[src/rtl/regfile_scoreboard_if.sv]
// regfile_scoreboard_if: register file / scoreboard bus bundle.
//   master drives read addresses, writeback and issue requests, flush.
//   slave returns read data, busy flags, iss_ready, pend_total and wb_err.
interface regfile_scoreboard_if #(
   parameter int DATA_W = 32,
   parameter int ADDR_W = 5,
   parameter int PEND_W = 2
);
   logic [ADDR_W-1:0]        ra, rb, rw, iss_rd;
   logic [DATA_W-1:0]        bus_a, bus_b, bus_w;
   logic                     busy_a, busy_b, we, iss_valid, iss_ready, flush, wb_err;
   logic [ADDR_W+PEND_W-1:0] pend_total;
   modport master (
      output ra, rb, we, rw, bus_w, iss_valid, iss_rd, flush,
      input  bus_a, bus_b, busy_a, busy_b, iss_ready, pend_total, wb_err
   );
   modport slave (
      input  ra, rb, we, rw, bus_w, iss_valid, iss_rd, flush,
      output bus_a, bus_b, busy_a, busy_b, iss_ready, pend_total, wb_err
   );
endinterface

[src/rtl/regfile_scoreboard.sv]
// regfile_scoreboard: 2R/1W register file with per-register pending-write scoreboard.
//   clk, reset : clock and synchronous active-high reset
//   rf (slave) : read ports ra/rb -> bus_a/bus_b + busy_a/busy_b, writeback we/rw/bus_w,
//                issue iss_valid/iss_rd -> iss_ready, flush, pend_total, sticky wb_err
module regfile_scoreboard #(
   parameter int DATA_W   = 32,
   parameter int ADDR_W   = 5,
   parameter int BYPASS   = 1,
   parameter int ZERO_REG = 1,
   parameter int PEND_W   = 2
) (
   input  logic                 clk,
   input  logic                 reset,
   regfile_scoreboard_if.slave  rf
);
   localparam int              DEPTH = 2**ADDR_W;
   localparam bit              BP    = BYPASS != 0;
   localparam bit              ZR    = ZERO_REG != 0;
   localparam logic [PEND_W-1:0] PMAX = '1;
   logic [DATA_W-1:0] rf_q [DEPTH];
   logic [DATA_W-1:0] rf_d [DEPTH];
   logic [PEND_W-1:0] pend_q [DEPTH];
   logic [PEND_W-1:0] pend_d [DEPTH];
   logic              wb_err_q, wb_err_d;
   logic              z_w, wb_hit, iss_cnt;
   logic [ADDR_W+PEND_W-1:0] total;
   // z_w: writeback targets the hardwired zero register and is ignored entirely
   assign z_w     = ZR && rf.rw == '0;
   assign wb_hit  = rf.we && pend_q[rf.rw] != '0 && !z_w;
   // issues to a hardwired r0 are accepted but never tracked
   assign iss_cnt = rf.iss_ready && !(ZR && rf.iss_rd == '0);
   assign rf.bus_a = (ZR && rf.ra == '0) ? '0 :
                     (BP && rf.we && !z_w && rf.rw == rf.ra) ? rf.bus_w : rf_q[rf.ra];
   assign rf.bus_b = (ZR && rf.rb == '0) ? '0 :
                     (BP && rf.we && !z_w && rf.rw == rf.rb) ? rf.bus_w : rf_q[rf.rb];
   // with bypass, the retire happening this cycle already counts as done
   assign rf.busy_a = !(ZR && rf.ra == '0) &&
                      pend_q[rf.ra] != PEND_W'(BP && wb_hit && rf.rw == rf.ra);
   assign rf.busy_b = !(ZR && rf.rb == '0) &&
                      pend_q[rf.rb] != PEND_W'(BP && wb_hit && rf.rw == rf.rb);
   // a saturated counter can still take an issue when a retire frees a slot this cycle
   assign rf.iss_ready = rf.iss_valid && !rf.flush &&
                         ((ZR && rf.iss_rd == '0) || pend_q[rf.iss_rd] != PMAX ||
                          (wb_hit && rf.rw == rf.iss_rd));
   assign rf.pend_total = total;
   assign rf.wb_err     = wb_err_q;
   always_comb begin
      rf_d     = rf_q;
      pend_d   = pend_q;
      total    = '0;
      wb_err_d = wb_err_q | (rf.we && !rf.flush && pend_q[rf.rw] == '0 && !z_w);
      if (rf.we && !z_w) rf_d[rf.rw] = rf.bus_w;
      for (int r = 0; r < DEPTH; r++) begin
         pend_d[r] = rf.flush ? '0 :
                     pend_q[r] + PEND_W'(iss_cnt && rf.iss_rd == ADDR_W'(r))
                               - PEND_W'(wb_hit && rf.rw == ADDR_W'(r));
         total     = total + (ADDR_W+PEND_W)'(pend_q[r]);
      end
   end
   always_ff @(posedge clk) begin
      if (reset) begin
         rf_q     <= '{default: '0};
         pend_q   <= '{default: '0};
         wb_err_q <= 1'b0;
      end else begin
         rf_q     <= rf_d;
         pend_q   <= pend_d;
         wb_err_q <= wb_err_d;
      end
   end
endmodule

[src/flat_wrapper.sv]
// flat-port wrapper written by rule: the top's interface ports become plain ports
module regfile_scoreboard_flat 
#(
   parameter int DATA_W   = 32,
   parameter int ADDR_W   = 5,
   parameter int BYPASS   = 1,
   parameter int ZERO_REG = 1,
   parameter int PEND_W   = 2
)
  (clk, reset, rf_ra, rf_rb, rf_we, rf_rw, rf_bus_w, rf_iss_valid, rf_iss_rd, rf_flush, rf_bus_a, rf_bus_b, rf_busy_a, rf_busy_b, rf_iss_ready, rf_pend_total, rf_wb_err);
  regfile_scoreboard_if #(.DATA_W(DATA_W), .ADDR_W(ADDR_W), .PEND_W(PEND_W)) rf_i ();
  input  logic clk;
  input  logic reset;
  input wire logic [$bits(rf_i.ra)-1:0] rf_ra;
  input wire logic [$bits(rf_i.rb)-1:0] rf_rb;
  input wire logic [$bits(rf_i.we)-1:0] rf_we;
  input wire logic [$bits(rf_i.rw)-1:0] rf_rw;
  input wire logic [$bits(rf_i.bus_w)-1:0] rf_bus_w;
  input wire logic [$bits(rf_i.iss_valid)-1:0] rf_iss_valid;
  input wire logic [$bits(rf_i.iss_rd)-1:0] rf_iss_rd;
  input wire logic [$bits(rf_i.flush)-1:0] rf_flush;
  output wire logic [$bits(rf_i.bus_a)-1:0] rf_bus_a;
  output wire logic [$bits(rf_i.bus_b)-1:0] rf_bus_b;
  output wire logic [$bits(rf_i.busy_a)-1:0] rf_busy_a;
  output wire logic [$bits(rf_i.busy_b)-1:0] rf_busy_b;
  output wire logic [$bits(rf_i.iss_ready)-1:0] rf_iss_ready;
  output wire logic [$bits(rf_i.pend_total)-1:0] rf_pend_total;
  output wire logic [$bits(rf_i.wb_err)-1:0] rf_wb_err;
  assign rf_i.ra = rf_ra;
  assign rf_i.rb = rf_rb;
  assign rf_i.we = rf_we;
  assign rf_i.rw = rf_rw;
  assign rf_i.bus_w = rf_bus_w;
  assign rf_i.iss_valid = rf_iss_valid;
  assign rf_i.iss_rd = rf_iss_rd;
  assign rf_i.flush = rf_flush;
  assign rf_bus_a = rf_i.bus_a;
  assign rf_bus_b = rf_i.bus_b;
  assign rf_busy_a = rf_i.busy_a;
  assign rf_busy_b = rf_i.busy_b;
  assign rf_iss_ready = rf_i.iss_ready;
  assign rf_pend_total = rf_i.pend_total;
  assign rf_wb_err = rf_i.wb_err;
  regfile_scoreboard #(.DATA_W(DATA_W), .ADDR_W(ADDR_W), .BYPASS(BYPASS), .ZERO_REG(ZERO_REG), .PEND_W(PEND_W)) u_core (.clk(clk), .reset(reset), .rf(rf_i));
endmodule
[config.mk]
export PLATFORM = asap7
export DESIGN_NAME = regfile_scoreboard_flat
export DESIGN_NICKNAME = d
export VERILOG_FILES = /design/src/rtl/regfile_scoreboard_if.sv /design/src/rtl/regfile_scoreboard.sv /design/src/flat_wrapper.sv
export SDC_FILE = /design/constraint.sdc
export NUM_CORES = 2
export LEC_CHECK = 0
export ABC_AREA = 1
export BUFFER_PORTS_ARGS = -buffer_cell BUFx2_ASAP7_75t_R
export CORE_MARGIN = 0.5
export CORE_UTILIZATION = 40
export CORNER = BC
export DETAILED_ROUTE_END_ITERATION = 16
export GPL_ROUTABILITY_DRIVEN = 0
export PLACE_DENSITY = 0.59
export SLEW_MARGIN = 20
export SYNTH_ARGS = -nofsm -noshare
export SYNTH_HDL_FRONTEND = slang
export SYNTH_SLANG_ARGS = --single-unit
export TNS_END_PERCENT = 20
[constraint.sdc]
# times in ps, capacitances in fF
create_clock -name clk -period 540 [get_ports clk]
set_input_delay 27 -clock clk [delete_from_list [all_inputs] [get_ports clk]]
set_output_delay 27 -clock clk [all_outputs]
set_load 5 [all_outputs]
==> run_results.csv <==
group,metric,value,unit
synth,ys_types,45,
grt,grt_max_degree,118,
routing,firstDrtPassIters,6,
final_layout,final_area,988,sq um
grt,grt_pass1_wl,51800,um
floorplanning,core_area,2370,sq um
clock_tree,cts-htree-levels,2,
sta,rsz0062_at_grt,"yes",
pwr,p_leak,631,nW
setup_path,path_common_cell,"FAx1",
setup_path,cp-start-kind,"flop",
final_layout,diodes,0,
synth,synth_most_common_cell,"OA21x2",
floorplanning,die_w,49.9,um
sta,clock.fmax,1.53,GHz
synth,synth_seq_area_share,32.2,%
synth,ys_warn_count,1,
final_layout,area_growth,3.37,%
routing,num_vias,84500,
synth,synthTopCellsByCount,"OA21x2 (1536), AO21x1 (1088), DFFHQNx1 (1055), INVx1 (865), BUFx2 (792)",
clock_tree,cts_made_buffers,58,
floorplanning,die_y,49.9,um
setup_path,worstRegToRegCells,13,
routing,drc,0,
pwr,powerDensity,7160,nW/um^2
synth,synthArstFlopShare,0,%
setup_path,path_class,"flop to output port",
grt,grt_pass1_vias,68700,
sta,hold_violations,0,
status,violations,"negative setup slack",
final_layout,final_cells,8062,
routing,via_per_inst,10.5,
synth,yosys_most_used_dff,"DFFHQNx1",
synth,synthCells,7800,
sta,slew_violations,0,
synth,synth_area_leaders,"DFFHQNx1 (32%), OA21x2 (16%), AO21x1 (10%)",
sta,skew,7.88,ps
synth,syn_area_per_cell,0.123,sq um
grt,grtUsagem3,35.6,%
sta,maxSlewHeadroom,1.77,%
place,dp.cells,7826,
clock_tree,cts_buffer_depth,3,
grt,m2_usage,39.9,%
job,drv_cap,0,
grt,overflow,0,
sta,whs,12.2,ps
setup_path,setup.worst_path.end,"rf_pend_total[4]",
routing,routedWlPerCell,4.85,um
pwr,peakVddDrop,7490,uV
setup_path,reg2reg_to,"u_core.pend_q[2]",
sta,setup_ws,-114,ps
setup_path,worstPathArrival,627,ps
clock_tree,clkLatencyLatePin,85,ps
sta,finalSetupTns,-543,ps
setup_path,path_max_fanout,3,
synth,synth_fp_nets,7914,
sta,fin_crit,654,ps
grt,m4_usage,8.95,%
setup_path,reg2reg_setup_slack,154,ps
sta,post-route-period-util,121,%
synth,post-synth-top-area-fraction,32.2,%
clock_tree,cts.sinks,1055,
synth,netlist_area,956,sq um
setup_path,end_kind,"output port",
place,hpwlAfterDp,22600,um
setup_path,cp_data_required_time,513,ps
floorplanning,initial_core_util,40.3,%
final_layout,drive_above_1_share,32.9,%
setup_path,critPathSlowestCell,"FAx1",
place,place_area,945,sq um
routing,detail-route-antenna-nets,0,
pwr,p_total,7.08,mW
setup_path,crit_path_start,"u_core.pend_q[5]",
floorplanning,ios,132,
setup_path,slowest_delay,57,ps
place,post-place-ws,-31.2,ps
floorplanning,rows,180,
final_layout,nNetsFinal,7679,
floorplanning,die_area,2490,sq um
worst_hold_path,hp-class,"input port to flop",
setup_path,crit_chain,"FAx1 > INVx1 > FAx1 > BUFx3 > FAx1 > INVx1 > FAx1 > INVx1 > FAx1 > FAx1 > FAx1 > BUFx3 > NOR2x2 > FAx1 > BUFx3 > FAx1 > INVx1 > XOR2x2 > BUFx6f",
routing,drt-total-wl,39100,um
clock_tree,clk_pin_slew,15,ps
grt,busiest_layer,"M2",
status,outcome,"finished, violations left",
clock_tree,cts_root_buffer,"BUFx16f",
sta,finalSetupViolCount,6,
sta,worst_pin_slew,314,ps
place,portBuffers,131,
clock_tree,cts_tree,"built",
synth,yosysTopAreaCell,"DFFHQNx1",
final_layout,final_util,41.6,%
setup_path,r2r-start,"u_core.pend_q[7]",
routing,dr.first_iter.drc_count,2237,
grt,grt_use_total,18.0,%
synth,synth_seq_cells,1055,
-- worst min-delay path by stage --
stage                           from  slack, ps  cells past startpoint          endpoint
CTS                      rf_bus_w[3]      0.005                      4  u_core.rf_q[355]
global placement    u_core.rf_q[983]         37                      1  u_core.rf_q[983]
detailed placement  u_core.rf_q[844]         38                      1  u_core.rf_q[844]
finish                  rf_bus_w[31]         12                      4  u_core.rf_q[959]
global route             rf_bus_w[6]          7                      5   u_core.rf_q[38]
floorplan                rf_bus_w[4]         33                      1  u_core.rf_q[228]
-- final cells by class --
type                    instances  area, sq um
clock inverters                14         2.29
clock buffers                  92         30.2
repair buffers                520         46.2
tie cells                       1       0.0437
inverters                     869         38.7
fillers                     11600         1380
flip-flops and latches       1055          308
well taps                     451         13.2
multi-input cells            5060          550
-- logic make-up (layout without fill, tap and decap cells) --
kind of cell               count (synthesis)  count (layout)  share of synthesized area [%]
adders and majority gates                 59              59                           1.24
other                                      1               1                        0.00458
DFF                                     1055            1055                           32.2
buffers and inverters                   1684            1495                           10.4
xor gates and xnor gates                  59              59                          0.990
AOI/OAI and AO/OA                       4288            4288                           48.6
and+or+nand+nor                          654             654                           6.66
-- sequential cells by signal, indices dropped and copies added, names as in the netlist --
name	cells
u_core.pend_q	62
u_core.rf_q	992
u_core.rf.wb_err	1
-- cells in the final DEF (no fill, tap or decap), drive strengths merged, types with 111 or more instances in the layout --
cell,instances
OA21,1536
AO21,1088
DFFHQN,1055
INV,879
AOI21,706
BUF,612
NAND2,354
AO221,244
OAI21,168
OA211,157
AO22,153
NOR2,111
-- critical path: cells and delay by family (launching register included) --
family	cells	cell delay (ps)
adders and majority gates	9	321
buffers and inverters	8	137
DFF	1	45
and+or+nand+nor	1	8
xor gates and xnor gates	1	28
-- repair_timing --
item	CTS	global route
hold buffers	128	0
endpoints found under the hold margin	650	0
setup buffers	1	0
setup endpoints to repair	7	7
pin swaps	12	0
gates resized for setup	13	0
-- where the power goes --
group | internal, mW | total, mW | switching (mW) | leakage (nW)
Clock | 1.68 | 2.86 | 1.17 | 31.9
Sequential | 3.00 | 3.02 | 0.0262 | 174
Combinational | 0.455 | 1.19 | 0.739 | 425
Total | 5.13 | 7.08 | 1.94 | 631
-- metal layers --
metal	vias up	routed length [um]
M6	4	22
M5	28	1250
M2	47500	12400
M3	9197	18200
M1	26800	-
M7	-	9
M4	919	7210
No activity file was read; power rests on OpenSTA's default activity.
